===== src/rtl/conway_pkg.sv =====
// ============================================================================
// Module : conway_pkg
// Brief  : Shared grid geometry constants and fetch FSM state type for the
//          Conway accelerator, pixel fetch stage and VGA controller.
// Rev    : 1.0  initial release
// ============================================================================
`default_nettype none

package conway_pkg;

  localparam int WORD_W        = 20;    // cells per memory word
  localparam int WORDS_PER_ROW = 64;    // words per grid row
  localparam int ROWS          = 1024;  // grid rows
  localparam int ADDR_W        = 16;    // log2(ROWS*WORDS_PER_ROW)

  localparam int WIDX_W = $clog2(WORDS_PER_ROW);          // word index in a row
  localparam int ROW_W  = ADDR_W - WIDX_W;                // row index
  localparam int BIT_W  = $clog2(WORD_W);                 // bit index in a word
  localparam int PIX_W  = $clog2(WORD_W * WORDS_PER_ROW); // pixel index in a row
  localparam int SLOT_W = WIDX_W + 1;                     // word slot incl. one past end

  typedef enum logic [1:0] {
    IDLE  = 2'd0,
    FETCH = 2'd1,
    DRAIN = 2'd2
  } fetch_state_t;

endpackage

`default_nettype wire


===== src/rtl/word_fifo.sv =====
// ============================================================================
// Module : word_fifo
// Brief  : Synchronous first-word-fall-through FIFO with flush and occupancy
//          count. Push and pop in the same cycle are both honoured.
// Rev    : 1.0  initial release
// ============================================================================
`default_nettype none

module word_fifo
  import conway_pkg::*;
#(
  parameter int DEPTH = 4,
  parameter int WIDTH = WORD_W
) (
  input  logic                       clk,
  input  logic                       reset_n,
  input  logic                       i_flush,
  input  logic                       i_push,
  input  logic [WIDTH-1:0]           i_data,
  input  logic                       i_pop,
  output logic [WIDTH-1:0]           o_data,
  output logic [$clog2(DEPTH):0]     o_count,
  output logic                       o_empty
);

  localparam int PTR_W = $clog2(DEPTH);
  localparam int CNT_W = PTR_W + 1;

  logic [WIDTH-1:0] r_mem [DEPTH];
  logic [PTR_W-1:0] r_wr_ptr;
  logic [PTR_W-1:0] r_rd_ptr;
  logic [CNT_W-1:0] r_count;

  logic w_full;
  logic w_do_push;
  logic w_do_pop;

  assign w_full    = (r_count == CNT_W'(DEPTH));
  assign o_empty   = (r_count == '0);
  assign w_do_pop  = i_pop & ~o_empty;
  // A full FIFO can still take a word if one leaves in the same cycle.
  assign w_do_push = i_push & (~w_full | w_do_pop);
  assign o_data    = r_mem[r_rd_ptr];
  assign o_count   = r_count;

  // Storage array; contents need no reset because count gates visibility.
  always_ff @(posedge clk) begin
    if (w_do_push && !i_flush) begin
      r_mem[r_wr_ptr] <= i_data;
    end
  end

  // Pointers and occupancy; flush empties the buffer immediately.
  always_ff @(posedge clk or negedge reset_n) begin
    if (!reset_n) begin
      r_wr_ptr <= '0;
      r_rd_ptr <= '0;
      r_count  <= '0;
    end else if (i_flush) begin
      r_wr_ptr <= '0;
      r_rd_ptr <= '0;
      r_count  <= '0;
    end else begin
      if (w_do_push) r_wr_ptr <= r_wr_ptr + PTR_W'(1);
      if (w_do_pop)  r_rd_ptr <= r_rd_ptr + PTR_W'(1);
      if (w_do_push && !w_do_pop)      r_count <= r_count + CNT_W'(1);
      else if (!w_do_push && w_do_pop) r_count <= r_count - CNT_W'(1);
    end
  end

endmodule

`default_nettype wire


===== src/rtl/conway_pixel_fetch.sv =====
// ============================================================================
// Module : conway_pixel_fetch
// Brief  : Prefetches one grid row per visible line from the memory B port,
//          buffers words in a small FIFO and serialises them one cell per
//          pixel request. Flags underruns and pulses frame_done after the
//          last pixel of the last row.
// Rev    : 1.0  initial release
// ============================================================================
`default_nettype none

module conway_pixel_fetch
  import conway_pkg::*;
#(
  parameter int FIFO_DEPTH = 4,
  parameter int RD_LATENCY = 2
) (
  input  logic              clk,
  input  logic              reset_n,
  input  logic              line_start,
  input  logic [ROW_W-1:0]  line_row,
  input  logic              pixel_req,
  output logic              pixel_alive,
  output logic              pixel_valid,
  output logic              line_busy,
  output logic              frame_done,
  output logic              underrun,
  input  logic              clear_underrun,
  output logic [ADDR_W-1:0] mem_address,
  output logic              mem_read,
  input  logic              mem_wait,
  input  logic [WORD_W-1:0] mem_q
);

  localparam int CNT_W = $clog2(FIFO_DEPTH) + 1;
  localparam logic [WIDX_W-1:0] LAST_WORD = WIDX_W'(WORDS_PER_ROW - 1);
  localparam logic [PIX_W-1:0]  LAST_PIX  = PIX_W'(WORD_W * WORDS_PER_ROW - 1);
  localparam logic [BIT_W-1:0]  LAST_BIT  = BIT_W'(WORD_W - 1);
  localparam logic [ROW_W-1:0]  LAST_ROW  = ROW_W'(ROWS - 1);

  fetch_state_t      r_state;
  logic [ROW_W-1:0]  r_row;
  logic [WIDX_W-1:0] r_word_idx;
  logic [RD_LATENCY-1:0] r_pipe;
  logic [WORD_W-1:0] r_word;
  logic              r_loaded;
  logic [BIT_W-1:0]  r_bit;
  logic [SLOT_W-1:0] r_slot;
  logic [SLOT_W-1:0] r_pop_idx;
  logic [PIX_W-1:0]  r_pix;
  logic              r_alive;
  logic              r_valid;
  logic              r_frame_done;
  logic              r_underrun;

  logic              w_active;
  logic              w_accept;
  logic              w_px;
  logic              w_bit_last;
  logic              w_line_end;
  logic              w_fill;
  logic              w_roll;
  logic              w_pop;
  logic              w_push;
  logic [SLOT_W-1:0] w_slot_next;
  logic [BIT_W-1:0]  w_bit_sel;
  logic [7:0]        w_inflight;
  logic [7:0]        w_used;
  logic [WORD_W-1:0] w_fifo_q;
  logic [CNT_W-1:0]  w_fifo_count;
  logic              w_fifo_empty;

  assign w_active   = (r_state != IDLE);
  assign w_accept   = mem_read & ~mem_wait;
  // A request on a line_start cycle is dropped in favour of the new line.
  assign w_px       = pixel_req & w_active & ~line_start;
  assign w_bit_last = (r_bit == LAST_BIT);
  assign w_line_end = w_px & (r_pix == LAST_PIX);
  assign w_bit_sel  = LAST_BIT - r_bit;

  // Word slot of the pixel after this cycle; a FIFO word is loaded only if it
  // belongs to that slot, older words were missed by underrun and are dropped.
  assign w_slot_next = (w_px && w_bit_last) ? r_slot + SLOT_W'(1) : r_slot;
  assign w_fill      = w_active & ~r_loaded & ~w_fifo_empty;
  assign w_roll      = w_px & r_loaded & w_bit_last;
  assign w_pop       = ~line_start & (w_fill | (w_roll & ~w_fifo_empty));
  assign w_push      = r_pipe[RD_LATENCY-1] & ~line_start;

  // Outstanding reads: number of valid slots in the latency pipe.
  always_comb begin
    w_inflight = '0;
    for (int i = 0; i < RD_LATENCY; i++) begin
      w_inflight = w_inflight + 8'(r_pipe[i]);
    end
  end

  // Credit rule: buffered plus outstanding words never exceed the FIFO depth.
  assign w_used      = 8'(w_fifo_count) + w_inflight;
  assign mem_read    = (r_state == FETCH) && (w_used < 8'(FIFO_DEPTH));
  assign mem_address = {r_row, r_word_idx};

  assign line_busy   = w_active;
  assign pixel_alive = r_alive;
  assign pixel_valid = r_valid;
  assign frame_done  = r_frame_done;
  assign underrun    = r_underrun;

  word_fifo #(
    .DEPTH (FIFO_DEPTH),
    .WIDTH (WORD_W)
  ) u_word_fifo (
    .clk     (clk),
    .reset_n (reset_n),
    .i_flush (line_start),
    .i_push  (w_push),
    .i_data  (mem_q),
    .i_pop   (w_pop),
    .o_data  (w_fifo_q),
    .o_count (w_fifo_count),
    .o_empty (w_fifo_empty)
  );

  // Line FSM, latched row and read word index.
  always_ff @(posedge clk or negedge reset_n) begin
    if (!reset_n) begin
      r_state    <= IDLE;
      r_row      <= '0;
      r_word_idx <= '0;
    end else if (line_start) begin
      r_state    <= FETCH;
      r_row      <= line_row;
      r_word_idx <= '0;
    end else begin
      if (w_accept) r_word_idx <= r_word_idx + WIDX_W'(1);
      if (w_line_end) begin
        r_state <= IDLE;
      end else if (r_state == FETCH && w_accept && r_word_idx == LAST_WORD) begin
        r_state <= DRAIN;
      end
    end
  end

  // Read latency valid pipe; cleared on a new line so stale returns vanish.
  always_ff @(posedge clk or negedge reset_n) begin
    if (!reset_n) begin
      r_pipe <= '0;
    end else if (line_start) begin
      r_pipe <= '0;
    end else begin
      r_pipe <= RD_LATENCY'({r_pipe, w_accept});
    end
  end

  // Serialiser and pixel geometry counters.
  always_ff @(posedge clk or negedge reset_n) begin
    if (!reset_n) begin
      r_word    <= '0;
      r_loaded  <= 1'b0;
      r_bit     <= '0;
      r_slot    <= '0;
      r_pop_idx <= '0;
      r_pix     <= '0;
    end else if (line_start) begin
      r_loaded  <= 1'b0;
      r_bit     <= '0;
      r_slot    <= '0;
      r_pop_idx <= '0;
      r_pix     <= '0;
    end else begin
      if (w_px) begin
        r_pix  <= w_line_end ? '0 : r_pix + PIX_W'(1);
        r_bit  <= w_bit_last ? '0 : r_bit + BIT_W'(1);
        r_slot <= w_slot_next;
      end
      if (w_pop) r_pop_idx <= r_pop_idx + SLOT_W'(1);
      if (w_roll) begin
        r_word   <= w_fifo_q;
        r_loaded <= ~w_fifo_empty;
      end else if (w_fill && r_pop_idx == w_slot_next) begin
        r_word   <= w_fifo_q;
        r_loaded <= 1'b1;
      end
      if (w_line_end) r_loaded <= 1'b0;
    end
  end

  // Registered pixel output, frame pulse and sticky underrun flag.
  always_ff @(posedge clk or negedge reset_n) begin
    if (!reset_n) begin
      r_alive      <= 1'b0;
      r_valid      <= 1'b0;
      r_frame_done <= 1'b0;
      r_underrun   <= 1'b0;
    end else begin
      r_valid      <= w_px & r_loaded;
      r_alive      <= w_px & r_loaded & r_word[w_bit_sel];
      r_frame_done <= w_line_end & (r_row == LAST_ROW);
      if (w_px && !r_loaded) r_underrun <= 1'b1;
      else if (clear_underrun) r_underrun <= 1'b0;
    end
  end

endmodule

`default_nettype wire

===== config.mk =====
export PLATFORM = ihp-sg13g2
export DESIGN_NAME = conway_pixel_fetch
export DESIGN_NICKNAME = d
export VERILOG_FILES = /design/src/rtl/conway_pkg.sv /design/src/rtl/word_fifo.sv /design/src/rtl/conway_pixel_fetch.sv
export SDC_FILE = /design/constraint.sdc
export NUM_CORES = 1
export LEC_CHECK = 0
export ABC_AREA = 0
export BUFFER_PORTS_ARGS = -buffer_cell sg13g2_buf_2
export CORE_MARGIN = 24
export CORE_UTILIZATION = 45
export CTS_CLUSTER_DIAMETER = 100
export CTS_CLUSTER_SIZE = 7
export DETAILED_ROUTE_END_ITERATION = 8
export PLACE_DENSITY_LB_ADDON = 0.15
export SYNTH_ARGS = -nofsm -noshare
export SYNTH_HDL_FRONTEND = slang
export SYNTH_SLANG_ARGS = --single-unit

===== constraint.sdc =====
create_clock -name clk -period 2.3 [get_ports clk]
set_input_delay 0.23 -clock clk [delete_from_list [all_inputs] [get_ports clk]]
set_output_delay 0.23 -clock clk [all_outputs]
set_load 0.01 [all_outputs]

### Word level (Yosys, flattened, before mapping)

Memory sizes are Yosys's and may differ from the RTL's.
Cells that the tools add are included.

| word-level totals | value |
|---|---|
| bits in registers | 82 |
| bits in writable memories | 80 |
| input bits | 36 |
| output and inout port bits | 22 |
| word-level logic and storage cells | 123 |
| memories | 1 |

Memories:

| name | depth | width | read ports | clocked after Yosys merged registers in | wr ports | line | text |
|---|---|---|---|---|---|---|---|
| u_word_fifo.r_mem | 4 | 20 | 1 | 0 | 1 | word_fifo.sv:29 | `logic [WIDTH-1:0] r_mem [DEPTH];` |

| operators by class | value |
|---|---|
| $add $sub $neg | 12 |
| magnitude comparators | 2 |
| equality and inequality tests | 7 |
| mux-type cells | 36 |
| bitwise gates (word level) | 22 |
| reduce and logical (&&, ||, !) cells | 26 |

Operator list:

| kind | count |
|---|---|
| $mux 20 | 2 |
| $mux 7 | 5 |
| $mux 11 | 3 |
| $mux 2 | 8 |
| $reduce_bool 2->1 | 8 |
| $and 1x1->1 | 15 |
| $mux 5 | 3 |
| $add 7x1->7 const B | 2 |
| $mux 6 | 2 |
| $add 11x1->11 const B | 1 |
| $eq 11x11->1 const B | 1 |
| $eq 10x10->1 const B | 1 |
| $logic_and 1x1->1 | 9 |
| $mux 1 | 9 |
| $mux 3 | 3 |
| $eq 7x7->1 | 1 |
| $add 6x1->6 const B | 1 |
| $eq 6x6->1 const B | 1 |
| $lt 5x6->1 const B | 1 |
| $reduce_bool 3->1 | 2 |
| $add 5x1->5 const B | 1 |
| $bmux 1 s5 | 1 |
| $eq 5x5->1 const B | 1 |
| $not 1->1 | 5 |
| other kinds (14) | 19 |

### Longest topological paths before layout

Gate-level depths: netlist of the first run.

| depth | value |
|---|---|
| word-level depth | 16 |
| mapped depth | 12 |
| gate-level depth less buffers | 7 |

### Hierarchy

From an unflattened synthesis of the first run, not the netlist that was laid out.

| unflattened totals | value |
|---|---|
| cells, all modules | 606 |
| area, all modules | 14061.5 sq um |

Modules (own cells, without submodules):

| module | times used | cells an instance | area an instance (sq um) | seq. area each (sq um) |
|---|---|---|---|---|
| word_fifo | 1 | 253 | 7159.6 | 4262.0 |
| conway_pixel_fetch | 1 | 353 | 6901.9 | 3674.2 |

### Least setup slack after synthesis of the first run

No wires, ideal clock.

| path | value |
|---|---|
| kind | input -> register |
| from | in pixel_req |
| to | reg r_loaded |
| setup time | 138 ps |
| arrival | 1379 ps |
| required time | 2162 ps |
| setup slack | 783 ps |
| cell stages on the path | 11 |
| buffers on the path | 4 |
| path through | o21ai_1 -> buf_1 -> or4_1 -> buf_1 -> nor4_1 -> nor2_1 -> nand3b_1 -> buf_4 -> buf_8 -> or2_1 -> a221oi_1 |

| between the ends | value |
|---|---|
| cells in the longest elaborated chain, start to end | 7 |
| elaborated cells on any way between the ends | 13 |
| those cells by class | eq/ne: 1; mux: 4; bitwise: 5; reduce/logical: 3 |

Ends and longest elaborated chain:

| item | line | text |
|---|---|---|
| start: declaration | conway_pixel_fetch.sv:21 | `input logic pixel_req,` |
| $and 1x1->1 * (2 in series) | conway_pixel_fetch.sv:75 | `assign w_px = pixel_req & w_active & ~line_start;` |
| $logic_and 1x1->1 or $and 1x1->1 (tied branches) | conway_pixel_fetch.sv:82, conway_pixel_fetch.sv:84 |  |
| $mux 7 or $and 1x1->1 (tied branches) | conway_pixel_fetch.sv:82, conway_pixel_fetch.sv:84 |  |
| $eq 7x7->1 or $mux 1 (tied branches) | conway_pixel_fetch.sv:178, conway_pixel_fetch.sv:175 |  |
| $logic_and 1x1->1 or $mux 1 (tied branches) | conway_pixel_fetch.sv:178, conway_pixel_fetch.sv:182 |  |
| $reduce_bool 4->1 (no line) or $mux 1 (tied branches) | -- |  |
| end signal: assignment | conway_pixel_fetch.sv:177 | `r_loaded <= ~w_fifo_empty;` |
| end: declaration | conway_pixel_fetch.sv:45 | `logic r_loaded;` |

Mark *: on every way between the ends. The rest lies on a longest branch, timed or not.
A chain may end at the register's enable or synchronous reset.

### Worst setup path after layout of the first run

| path | value |
|---|---|
| from | reg r_bit[0] |
| to | reg r_word[16] |

| between the ends | value |
|---|---|
| cells in the longest elaborated chain, start to end | 7 |
| elaborated cells on any way between the ends | 9 |
| those cells by class | eq/ne: 2; mux: 2; bitwise: 1; reduce/logical: 4 |

Ends and longest elaborated chain:

| item | line | text |
|---|---|---|
| start: declaration | conway_pixel_fetch.sv:46 | `logic [BIT_W-1:0] r_bit;` |
| start signal: assignment | conway_pixel_fetch.sv:171 | `r_bit <= w_bit_last ? '0 : r_bit + BIT_W'(1);` |
| $eq 5x5->1 * | conway_pixel_fetch.sv:76 | `assign w_bit_last = (r_bit == LAST_BIT);` |
| $logic_and 1x1->1 | conway_pixel_fetch.sv:82 | `assign w_slot_next = (w_px && w_bit_last) ? r_slot + SLOT_W'(1) : r_slot;` |
| $mux 7 | conway_pixel_fetch.sv:82 |  |
| $eq 7x7->1 | conway_pixel_fetch.sv:178 | `end else if (w_fill && r_pop_idx == w_slot_next) begin` |
| $logic_and 1x1->1 | conway_pixel_fetch.sv:178 |  |
| $reduce_bool 2->1 (no line) | -- |  |
| $reduce_and 2->1 (no line) | -- |  |
| end signal: assignment | conway_pixel_fetch.sv:176 | `r_word <= w_fifo_q;` |
| end signal: assignment | conway_pixel_fetch.sv:179 | `r_word <= w_fifo_q;` |
| end: declaration | conway_pixel_fetch.sv:44 | `logic [WORD_W-1:0] r_word;` |

Marks and branches as above.

==> impl_metrics.sql, run 1 <==
INSERT INTO impl_metrics (metric_group, metric, value, unit) VALUES
('status', 'outcome', 'complete, but fails checks', ''),
('status', 'violations', 'fanout limit', ''),
('power', 'vdd.ir_drop.worst', '4.78', 'mV'),
('sta', 'fin_skew', '0.00415', 'ns'),
('floorplan', 'rows', '47', ''),
('clocking', 'cts.sinks', '162', ''),
('global_route', 'global_route.peak_usage_layer', 'Metal2', ''),
('routing', 'post_drt_wl_per_cell', '28.2', 'um'),
('cells_and_area', 'design.final.nets', '947', ''),
('routing', 'drt_pre_antenna_iters', '4', ''),
('place', 'place.port_buffers', '57', ''),
('global_route', 'number_of_global_route_vias_before_repair', '6135', ''),
('sta', 'final-max-slew-violation-count', '0', ''),
('critical_path', 'worst-endpoint-required', '2.53', 'ns'),
('synth', 'yosysWarningCount', '1', ''),
('synth', 'post_synth_num_cell_types', '35', ''),
('power', 'leakage', '1.03', 'uW'),
('sta', 'setup_viol', '0', ''),
('sta', 'final_period_minus_worst_setup_slack', '2.05', 'ns'),
('flow_run', 'max-cap-violations', '0', ''),
('floorplan', 'core_area', '32200', 'um^2'),
('synth', 'post_synth_most_frequent_cells', '162 x sg13g2_dfrbpq_1, 92 x sg13g2_mux2_1, 52 x sg13g2_nand3_1', ''),
('worst_hold_path', 'holdCritPathClass', 'input pin to register', ''),
('clocking', 'clkLatencyLatePin', '0.37', 'ns'),
('power', 'seq_power_share', '49.2', '%'),
('clocking', 'cts-root-buf', 'sg13g2_buf_8', ''),
('power', 'total_switching_power', '1890', 'uW'),
('synth', 'synth_cells', '698', ''),
('global_route', 'grtUsagemetal3', '10.4', '%'),
('floorplan', 'die_width', '230', 'um'),
('synth', 'synth.most_common_cell', 'sg13g2_dfrbpq_1', ''),
('global_route', 'global_route.usage.total', '6.56', '%'),
('clocking', 'cts.repair.resized', '0', ''),
('place', 'placed_cells', '860', ''),
('clocking', 'post_cts_setup_buffers', '0', ''),
('sta', 'timing.max_slew.rel_slack', '80.4', '%'),
('global_route', 'globalRoute.totalOverflow', '0', ''),
('critical_path', 'cp_data_arrival_time', '2.27', 'ns'),
('sta', 'hold_viol', '0', ''),
('routing', 'drt_drc_violations_left', '0', ''),
('floorplan', 'die_area', '52700', 'um^2'),
('floorplan', 'io-pin-count', '58', ''),
('routing', 'detailroute.via_count', '5726', ''),
('power', 'power.share.switching', '20.9', '%'),
('clocking', 'htree_num_levels', '5', ''),
('power', 'design_power_total', '9080', 'uW'),
('cells_and_area', 'layout.filler_cells', '1718', ''),
('cells_and_area', 'instances_no_fill', '911', ''),
('floorplan', 'die_y', '230', 'um'),
('global_route', 'initial_antenna_violation_count', '0', ''),
('synth', 'avgSynthCellArea', '21.3', 'um^2'),
('global_route', 'use_metal4', '0.176', '%'),
('routing', 'final_antenna_net_count', '0', ''),
('critical_path', 'critPathCaptureType', 'register', ''),
('routing', 'post_drt_via_cell_ratio', '6.29', ''),
('synth', 'yosysTopAreaCellShare', '53.5', '%'),
('sta', 'tns', '0', 'ns'),
('cells_and_area', 'antenna-diode-count', '0', ''),
('sta', 'grt_setup_unrepaired', 'no', ''),
('routing', 'dr.first_iter.drc_count', '281', ''),
('synth', 'sequential_element_share_of_the_synthesized_area', '53.5', '%'),
('sta', 'max_clock_freq', '0.489', 'GHz'),
('clocking', 'clk_transition_reported_paths', '0.03', 'ns'),
('critical_path', 'critical_path.startpoint_type', 'register', ''),
('synth', 'synth-seq-cells', '162', ''),
('critical_path', 'critical_path.max_fanout', '8', ''),
('sta', 'number_of_max_fanout_violations_in_the_final_report', '1', ''),
('floorplan', 'initial_utilization', '46.0', '%'),
('floorplan', 'n_tap_cell', '0', ''),
('power', 'comb_pwr_share', '17.8', '%'),
('critical_path', 'critPathKind', 'register to register', '');
layer usage:
layer | part of all wire [%] | wire length (um) | vias up
Metal3 | 44 | 11200 | 129
Metal4 | 2.5 | 636 | 0
Metal2 | 54 | 13800 | 2586
Metal5 | 0 | 0 | -
Metal1 | - | - | 3011
sequential cells by signal (all words and copies together), names as in the netlist:
name                  flops
r_row                    10
r_word_idx                6
r_pop_idx                 7
r_pipe                    2
frame_done                1
r_bit                     5
r_state                   2
u_word_fifo.r_mem        80
underrun                  1
r_loaded                  1
pixel_alive               1
r_slot                    7
r_pix                    11
r_word                   20
u_word_fifo.r_rd_ptr      2
pixel_valid               1
u_word_fifo.o_count       3
u_word_fifo.r_wr_ptr      2
power groups by stage:
stage / sequential (uW) / combinational (uW) / clock [uW]
floorplan: 4390 / 1410 / 0
global placement: 4490 / 1560 / 0
detailed placement: 4500 / 1610 / 0
CTS: 4470 / 1620 / 3030
global route: 4500 / 1770 / 3160
finish: 4470 / 1620 / 3000
cell type report:
cell class / count / area (um^2) / area share (%)
clock inverter: 2 / 10.9 / 0.0625
multi-input combinational: 447 / 6090 / 35.0
tie: 80 / 581 / 3.33
inverter: 33 / 180 / 1.03
timing repair buffer: 138 / 1110 / 6.38
sequential: 162 / 7940 / 45.6
clock buffer: 49 / 1500 / 8.64
critical path, delay by kind of cell, from the launching register on:
kind | cells | cell delay, ns
buf+inv | 2 | 0.35
flops | 1 | 0.26
simple gates | 7 | 1.29
worst paths after layout:
kind                                   from             to  slack [ns]  cells past startpoint
min in group asynchronous           reset_n  r_word_idx[0]        0.08                      1
worst max register to register     r_bit[0]     r_word[16]        0.25                      9
worst min-delay path            line_row[2]       r_row[2]        0.05                      2
worst min register to register     r_row[2]     frame_done        0.29                      2
max in group asynchronous           reset_n      r_word[5]        1.46                      4
worst max-delay path               r_bit[0]     r_word[16]        0.25                      9
stage by stage:
stage	setup slack, ns	hold WS (ns)	area [um^2]	utilization, %
floorplan	0.783	0.269	15400	-
global placement	0.305	0.281	15900	49.3
detailed placement	0.240	0.292	15900	49.3
CTS	0.273	0.0250	17400	54.0
global route	0.0561	0.0204	17400	54.0
finish	0.255	0.0507	17400	54.0
kinds of logic (layout without fill, tap and decap cells):
family,after synthesis,in the layout,share of synthesized area [%]
AO/OA/AOI/OAI,50,50,3.55
other,1,80,0.0489
multiplexers,118,118,17.9
XOR/XNOR,43,43,4.21
AND/OR/NAND/NOR,236,236,15.4
flip-flops,162,162,53.5
buffers and inverters,88,222,5.43
placed cells by master (no fill, tap or decap), types with 28 or more instances in the layout:
master and instances:
sg13g2_mux2_1 92, sg13g2_buf_1 78, sg13g2_tiehi 80, sg13g2_nor2_1 51, sg13g2_buf_8 33, sg13g2_buf_2 60
sg13g2_nand3_1 52, sg13g2_nand4_1 28, sg13g2_dfrbpq_1 162, sg13g2_inv_1 35
Note: power is estimated with default switching activity, not from simulation.
==> run 2: changes to the inputs <==
--- a/config.mk
+++ b/config.mk
@@ -5,7 +5,7 @@
 export SDC_FILE = /design/constraint.sdc
 export NUM_CORES = 1
 export LEC_CHECK = 0
-export ABC_AREA = 0
+export ABC_AREA = 1
 export BUFFER_PORTS_ARGS = -buffer_cell sg13g2_buf_2
 export CORE_MARGIN = 24
 export CORE_UTILIZATION = 45
==> impl_metrics.sql, run 2 <==
INSERT INTO impl_metrics (metric_group, metric, value, unit) VALUES
('place', 'place.port_buffers', '57', ''),
('routing', 'final_antenna_net_count', '0', ''),
('synth', 'post_synth_most_frequent_cells', '162 x sg13g2_dfrbpq_1, 129 x sg13g2_nand2_1, 104 x sg13g2_nor2_1', ''),
('power', 'leakage', '0.918', 'uW'),
('power', 'vdd.ir_drop.worst', '21.8', 'mV'),
('floorplan', 'initial_utilization', '46.7', '%'),
('clocking', 'post_cts_setup_buffers', '0', ''),
('critical_path', 'reg2reg_end', 'r_word[15]', ''),
('status', 'violations', 'fanout limit', ''),
('cells_and_area', 'multi_input_area', '5210', 'um^2'),
('routing', 'detailroute.via_count', '6100', ''),
('floorplan', 'n_tap_cell', '0', ''),
('cells_and_area', 'area.growth.synth_to_final', '20.0', '%'),
('place', 'gp_routability_congestion', '0.498', ''),
('floorplan', 'die_area', '50300', 'um^2'),
('clocking', 'clkLatencyLatePin', '0.37', 'ns'),
('clocking', 'cts_made_buffers', '49', ''),
('sta', 'layout_setup_ws', '0.236', 'ns'),
('sta', 'hold_viol', '0', ''),
('global_route', 'grt_start_max_net_pins', '17', ''),
('critical_path', 'ff2ff_path_depth', '18', ''),
('routing', 'post_drt_via_cell_ratio', '5.58', ''),
('clocking', 'tritoncts', 'done', ''),
('sta', 'final-max-slew-violation-count', '0', ''),
('worst_hold_path', 'holdCritStartpoint', 'clear_underrun', ''),
('critical_path', 'reg2reg_slack', '0.24', 'ns'),
('clocking', 'cts.repair.resized', '0', ''),
('sta', 'number_of_max_fanout_violations_in_the_final_report', '1', ''),
('global_route', 'globalRoute.totalOverflow', '0', ''),
('synth', 'synth_cells', '874', ''),
('floorplan', 'io-pin-count', '58', ''),
('routing', 'drt_wl_total', '24.8', 'mm'),
('floorplan', 'die_width', '224', 'um'),
('global_route', 'global_route.usage.total', '6.63', '%'),
('power', 'powerDensity', '551', 'nW/um^2'),
('routing', 'drt_drc_violations_left', '0', ''),
('critical_path', 'critPathMaxStageDelay', '0.21', 'ns'),
('synth', 'sequential_element_share_of_the_synthesized_area', '56.7', '%'),
('cells_and_area', 'layout_cell_share_with_drive_strength_beyond_1', '15.9', '%'),
('worst_hold_path', 'min_delay_path_depth', '3', ''),
('critical_path', 'worst-endpoint-required', '2.55', 'ns'),
('flow_run', 'max-cap-violations', '0', ''),
('synth', 'synth.most_common_cell', 'sg13g2_dfrbpq_1', ''),
('critical_path', 'critPathKind', 'register to register', ''),
('power', 'design_power_total', '9250', 'uW'),
('critical_path', 'crit_path_frequent_cell', 'sg13g2_nand2_2', ''),
('floorplan', 'die_y', '224', 'um'),
('synth', 'post_synth_main_area_contributors', 'sg13g2_dfrbpq_1 57%, sg13g2_nand2_1 6.7%, sg13g2_a21oi_1 6.5%', ''),
('sta', 'fin_skew', '0.00748', 'ns'),
('cells_and_area', 'layout.area.seq', '7940', 'um^2'),
('cells_and_area', 'most-common-layout-cells', '162 x sg13g2_dfrbpq_1, 129 x sg13g2_nand2_1, 104 x sg13g2_nor2_1, 101 x sg13g2_a21oi_1, 81 x sg13g2_inv_1', ''),
('place', 'pre_cts_slack', '0.231', 'ns'),
('synth', 'yosysWarningCount', '1', ''),
('synth', 'post-synth-top-area-cell', 'sg13g2_dfrbpq_1', ''),
('sta', 'timing.final.crit_share', '89.8', '%'),
('synth', 'avgSynthCellArea', '16.0', 'um^2'),
('global_route', 'initial_antenna_violation_count', '0', ''),
('cells_and_area', 'layout.filler_cells', '1669', ''),
('routing', 'dr.first_iter.drc_count', '268', ''),
('clocking', 'cts.sinks', '162', ''),
('synth', 'yosysTopAreaCellShare', '56.7', '%'),
('clocking', 'cts-root-to-sink-buffers', '3', ''),
('synth', 'syn-cell-area', '14000', 'um^2'),
('global_route', 'number_of_global_route_vias_before_repair', '6437', ''),
('routing', 'drt_pre_antenna_iters', '4', ''),
('floorplan', 'rows', '45', ''),
('sta', 'tns', '0', 'ns'),
('critical_path', 'critical_path.startpoint_type', 'register', ''),
('cells_and_area', 'layout_top_registers', 'u_word_fifo.r_mem (80), r_word (20), r_pix (11)', ''),
('synth', 'post_synth_num_cell_types', '32', ''),
('clocking', 'htree_num_levels', '5', ''),
('sta', 'final_period_minus_worst_setup_slack', '2.06', 'ns'),
('cells_and_area', 'regMostFlops', 'u_word_fifo.r_mem', ''),
('sta', 'timing.max_slew.rel_slack', '88.4', '%'),
('clocking', 'cts-root-buf', 'sg13g2_buf_8', ''),
('critical_path', 'critPathCaptureType', 'register', ''),
('clocking', 'cts_hold_repair.buffers', '0', ''),
('status', 'outcome', 'complete, but fails checks', ''),
('worst_hold_path', 'holdCritPathClass', 'input pin to register', ''),
('floorplan', 'core_area', '30000', 'um^2'),
('sta', 'setup_viol', '0', ''),
('sta', 'tightestPinTransition', '0.291', 'ns'),
('cells_and_area', 'mostFrequentLayoutCell', 'sg13g2_dfrbpq_1', ''),
('clocking', 'clk_transition_reported_paths', '0.02', 'ns'),
('critical_path', 'critical_path.max_fanout', '8', ''),
('worst_hold_path', 'worst_hold_path.endpoint', 'underrun', ''),
('cells_and_area', 'largest_register_ff_count', '80', ''),
('synth', 'synth-seq-cells', '162', ''),
('routing', 'post_drt_wl_per_cell', '22.7', 'um'),
('critical_path', 'cpMaxStageDelayCell', 'sg13g2_dfrbpq_1', ''),
('critical_path', 'timing.critical_path.cells', 'nor2_2 -> nand2_1 -> nor2_2 -> nand2_2 -> nor2b_2 -> nand3_1 -> nor2_2 -> nand3_1 -> nand2_1 -> nand2_1 -> nand2_2 -> nor2_2 -> nand2_2 -> nand2_2 -> nand2_2 -> buf_2 -> nand2_2 -> nand2_2', ''),
('place', 'place_hpwl', '19.0', 'mm'),
('synth', 'synth_ff_type', 'sg13g2_dfrbpq_1', ''),
('sta', 'max_clock_freq', '0.484', 'GHz'),
('critical_path', 'cp_data_arrival_time', '2.31', 'ns'),
('critical_path', 'regToRegStartpoint', 'r_bit[3]', ''),
('cells_and_area', 'design.final.nets', '1130', ''),
('cells_and_area', 'antenna-diode-count', '0', ''),
('sta', 'grt_setup_unrepaired', 'no', ''),
('global_route', 'grt_first_pass_wirelength', '39.7', 'mm');
[run 2: cell count changes after synthesis, moves of 16 or more]
cell	previous run	this run
sg13g2_mux4_1	26	0
sg13g2_mux2_1	92	10
sg13g2_xnor2_1	19	3
sg13g2_a21oi_1	7	101
sg13g2_xor2_1	24	1
sg13g2_nor2_1	51	104
sg13g2_nand4_1	28	7
sg13g2_nand2_2	0	49
sg13g2_inv_1	33	79
sg13g2_nand2_1	26	129
sg13g2_or4_1	21	1
sg13g2_o21ai_1	11	66
[run 2: cells by family after synthesis]
kind of cell,count (synthesis),share of synthesized area (%)
simple gates,383,22.9
other cells,1,0.0519
mux,10,1.30
flops,162,56.7
compound gates,189,12.6
buf+inv,125,5.99
xor+xnor,4,0.415
[run 2: area by class of cell]
| class | instances | area share (%) |
|---|---|---|
| clock buffer | 49 | 8.96 |
| clock inverter | 2 | 0.0649 |
| inverter | 81 | 2.65 |
| multi-input combinational | 586 | 31.0 |
| sequential | 162 | 47.3 |
| tie | 80 | 3.46 |
| timing repair buffer | 134 | 6.55 |
[run 2: worst max-delay path by stage]
stage | start | endpoint | slack [ns] | depth (start not counted)
global placement | pixel_req | r_word[13] | 0.32 | 17
CTS | r_bit[3] | r_word[11] | 0.22 | 18
global route | r_bit[3] | r_word[8] | 0.01 | 19
finish | r_bit[3] | r_word[15] | 0.24 | 18
detailed placement | r_bit[3] | r_word[13] | 0.23 | 18
floorplan | pixel_req | r_word[16] | 0.65 | 16
[run 2: power by group]
part	internal [uW]	switching (uW)
logic	545	954
clock network	2060	922
registers	4540	216
[run 2: metal layers]
metal	global-route usage [%]	vias to the layer above	routed length [um]
Metal5	0	-	0
Metal2	15.7	2671	13100
Metal4	0.0602	0	394
Metal1	-	3368	-
Metal3	11.2	61	11300
[run 2: worst max-delay path, delay by kind of cell (launching register included)]
kind,cells,cell delay (ns)
flops,1,0.21
simple gates,17,1.56
buf+inv,1,0.17
[run 2: stage by stage]
stage                     hold slack [ns]  cells  utilization, %  instance area, um^2
final                              0.0540   1094            56.0                16800
after global routing               0.0305   1094            56.0                16800
after CTS                          0.0219   1094            56.0                16800
after detailed placement            0.265   1043            51.0                15300
after global placement              0.263   1043            51.0                15300
after floorplan                     0.257    953               -                14600
==> run 3: changes to the inputs <==
==> constraint.sdc (replaced) <==
create_clock -name clk -period 2.3 [get_ports clk]
set_input_delay 0.345 -clock clk [delete_from_list [all_inputs] [get_ports clk]]
set_output_delay 0.345 -clock clk [all_outputs]
set_load 0.01 [all_outputs]
==> impl_metrics.sql, run 3 (synthesized netlist as in run 2, its figures left out) <==
INSERT INTO impl_metrics (metric_group, metric, value, unit) VALUES
('floorplan', 'initial_utilization', '46.7', '%'),
('sta', 'tns', '0', 'ns'),
('routing', 'dr.first_iter.drc_count', '236', ''),
('place', 'place_hpwl', '18.8', 'mm'),
('floorplan', 'die_y', '224', 'um'),
('cells_and_area', 'design_area', '16900', 'um^2'),
('global_route', 'grt_first_pass_wirelength', '39.9', 'mm'),
('critical_path', 'critical_path.max_fanout', '8', ''),
('clocking', 'cts-root-buf', 'sg13g2_buf_8', ''),
('critical_path', 'cpLargestDelayFamily', 'simple AND/OR/NAND/NOR gates', ''),
('cells_and_area', 'layout_top_registers', 'u_word_fifo.r_mem (80), r_word (20), r_pix (11)', ''),
('routing', 'drt_wl_total', '24.7', 'mm'),
('cells_and_area', 'antenna-diode-count', '0', ''),
('power', 'leakage', '0.919', 'uW'),
('status', 'violations', 'fanout limit', ''),
('sta', 'timing.max_slew.rel_slack', '86.0', '%'),
('critical_path', 'worst-endpoint-required', '2.55', 'ns'),
('power', 'vdd.ir_drop.worst', '12.7', 'mV'),
('clocking', 'clkLatencyLatePin', '0.37', 'ns'),
('routing', 'detailroute.via_count', '6151', ''),
('clocking', 'cts.sinks', '162', ''),
('clocking', 'clk_transition_reported_paths', '0.03', 'ns'),
('sta', 'grt_setup_unrepaired', 'no', ''),
('flow_run', 'max-cap-violations', '0', ''),
('critical_path', 'regToRegStartpoint', 'r_bit[3]', ''),
('cells_and_area', 'design.final.nets', '1135', ''),
('critical_path', 'worstPathBufferInverterCount', '1', ''),
('critical_path', 'crit_path_frequent_cell', 'sg13g2_nand2_2', ''),
('power', 'powerDensity', '548', 'nW/um^2'),
('sta', 'number_of_max_fanout_violations_in_the_final_report', '1', ''),
('place', 'placed_cells', '1043', ''),
('critical_path', 'critical_path.startpoint_type', 'register', ''),
('floorplan', 'rows', '45', ''),
('critical_path', 'cp_data_arrival_time', '2.25', 'ns'),
('status', 'outcome', 'complete, but fails checks', ''),
('floorplan', 'die_area', '50300', 'um^2'),
('routing', 'drt_drc_violations_left', '0', ''),
('critical_path', 'crit_path_start', 'r_bit[3]', ''),
('sta', 'hold_viol', '0', ''),
('floorplan', 'die_width', '224', 'um'),
('global_route', 'number_of_global_route_vias_before_repair', '6485', ''),
('global_route', 'global_route.usage.total', '6.64', '%'),
('cells_and_area', 'most-common-layout-cells', '162 x sg13g2_dfrbpq_1, 129 x sg13g2_nand2_1, 104 x sg13g2_nor2_1, 101 x sg13g2_a21oi_1, 81 x sg13g2_inv_1', ''),
('clocking', 'tritoncts', 'done', ''),
('sta', 'fin_skew', '0.00525', 'ns'),
('routing', 'post_drt_via_cell_ratio', '5.60', ''),
('clocking', 'cts-root-to-sink-buffers', '3', ''),
('sta', 'final_period_minus_worst_setup_slack', '2.01', 'ns'),
('worst_hold_path', 'holdCritStartpoint', 'clear_underrun', ''),
('place', 'gp_routability_congestion', '0.499', ''),
('clocking', 'cts_hold_repair.buffers', '0', ''),
('cells_and_area', 'layout_cell_share_with_drive_strength_beyond_1', '16.7', '%'),
('place', 'place.port_buffers', '57', ''),
('cells_and_area', 'area.growth.synth_to_final', '20.8', '%'),
('clocking', 'cts_made_buffers', '49', ''),
('cells_and_area', 'final_util', '56.4', '%'),
('critical_path', 'timing.critical_path.cells', 'nor2_2 -> nand2_1 -> nor2_2 -> nand2_2 -> nor2b_2 -> nand3_1 -> nor2_2 -> nand3_1 -> nand2b_2 -> nand2_2 -> xor2_1 -> nand2_2 -> nand2_2 -> buf_1 -> nand3_1 -> nand2_2', ''),
('routing', 'drt_pre_antenna_iters', '4', ''),
('floorplan', 'io-pin-count', '58', ''),
('critical_path', 'cpMaxStageDelayCell', 'sg13g2_dfrbpq_1', ''),
('sta', 'fin_worst_hold_slack', '0.167', 'ns'),
('worst_hold_path', 'holdCritPathClass', 'input pin to register', ''),
('critical_path', 'critPathCaptureType', 'register', ''),
('clocking', 'htree_num_levels', '5', ''),
('global_route', 'grt_start_max_net_pins', '17', ''),
('critical_path', 'critPathKind', 'register to register', ''),
('cells_and_area', 'regMostFlops', 'u_word_fifo.r_mem', ''),
('place', 'detailed_place.area', '15300', 'um^2'),
('sta', 'final-max-slew-violation-count', '0', ''),
('cells_and_area', 'largest_register_ff_count', '80', ''),
('sta', 'max_clock_freq', '0.499', 'GHz'),
('global_route', 'initial_antenna_violation_count', '0', ''),
('sta', 'setup_viol', '0', ''),
('critical_path', 'critPathMaxStageDelay', '0.21', 'ns'),
('sta', 'timing.final.crit_share', '87.2', '%'),
('routing', 'final_antenna_net_count', '0', ''),
('floorplan', 'core_area', '30000', 'um^2'),
('cells_and_area', 'instances_no_fill', '1099', ''),
('routing', 'post_drt_wl_per_cell', '22.5', 'um'),
('sta', 'tightestPinTransition', '0.352', 'ns'),
('global_route', 'globalRoute.totalOverflow', '0', ''),
('cells_and_area', 'mostFrequentLayoutCell', 'sg13g2_dfrbpq_1', ''),
('floorplan', 'n_tap_cell', '0', '');
run 3: cell type report:
| type | count | area, um^2 |
|---|---|---|
| clock inverter | 2 | 10.9 |
| sequential | 162 | 7940 |
| tie | 80 | 581 |
| clock buffer | 49 | 1500 |
| timing repair buffer | 139 | 1210 |
| fill | 1641 | 13100 |
| inverter | 81 | 445 |
| multi-input combinational | 586 | 5210 |
run 3: what timing repair did:
item	CTS	global route
endpoints found under the setup margin	0	16
setup buffers	0	5
gates resized for setup	0	2
run 3: path summary, 6_finish.rpt:
| check | to | slack [ns] | cells after the start |
|---|---|---|---|
| min in group asynchronous | r_pix[5] | 0.22 | 1 |
| worst max register to register | r_word[2] | 0.29 | 16 |
| worst min-delay path | underrun | 0.17 | 3 |
| worst min register to register | underrun | 0.28 | 1 |
| worst max-delay path | r_word[2] | 0.29 | 16 |
| max in group asynchronous | r_word[13] | 1.44 | 4 |
run 3: worst min-delay path: stages:
cell and delay (ns):
sg13g2_buf_2 0.05, sg13g2_nand2b_1 0.06, sg13g2_o21ai_1 0.04
run 3: layer usage:
layer   track usage, %  part of all wire (%)  routed length, um  up-vias
Metal5               0                 0.040                 10        -
Metal4          0.0860                   1.5                360        4
Metal3            11.2                    46              11200       42
Metal2            15.7                    53              13100     2734
Metal1               -                     -                  -     3371
run 3: metrics by stage:
step | setup WS, ns | total power [uW]
2_1_floorplan | 0.531 | 5860
3_3_place_gp | 0.237 | 6260
3_5_place_dp | 0.152 | 6290
4_1_cts | 0.204 | 9300
5_1_grt | 0.00774 | 9690
6_report | 0.295 | 9260
run 3: where the power goes:
| group | switching, uW | total, uW | internal, uW |
|---|---|---|---|
| registers | 219 | 4760 | 4540 |
| logic | 946 | 1500 | 556 |
| clock network | 932 | 3000 | 2060 |
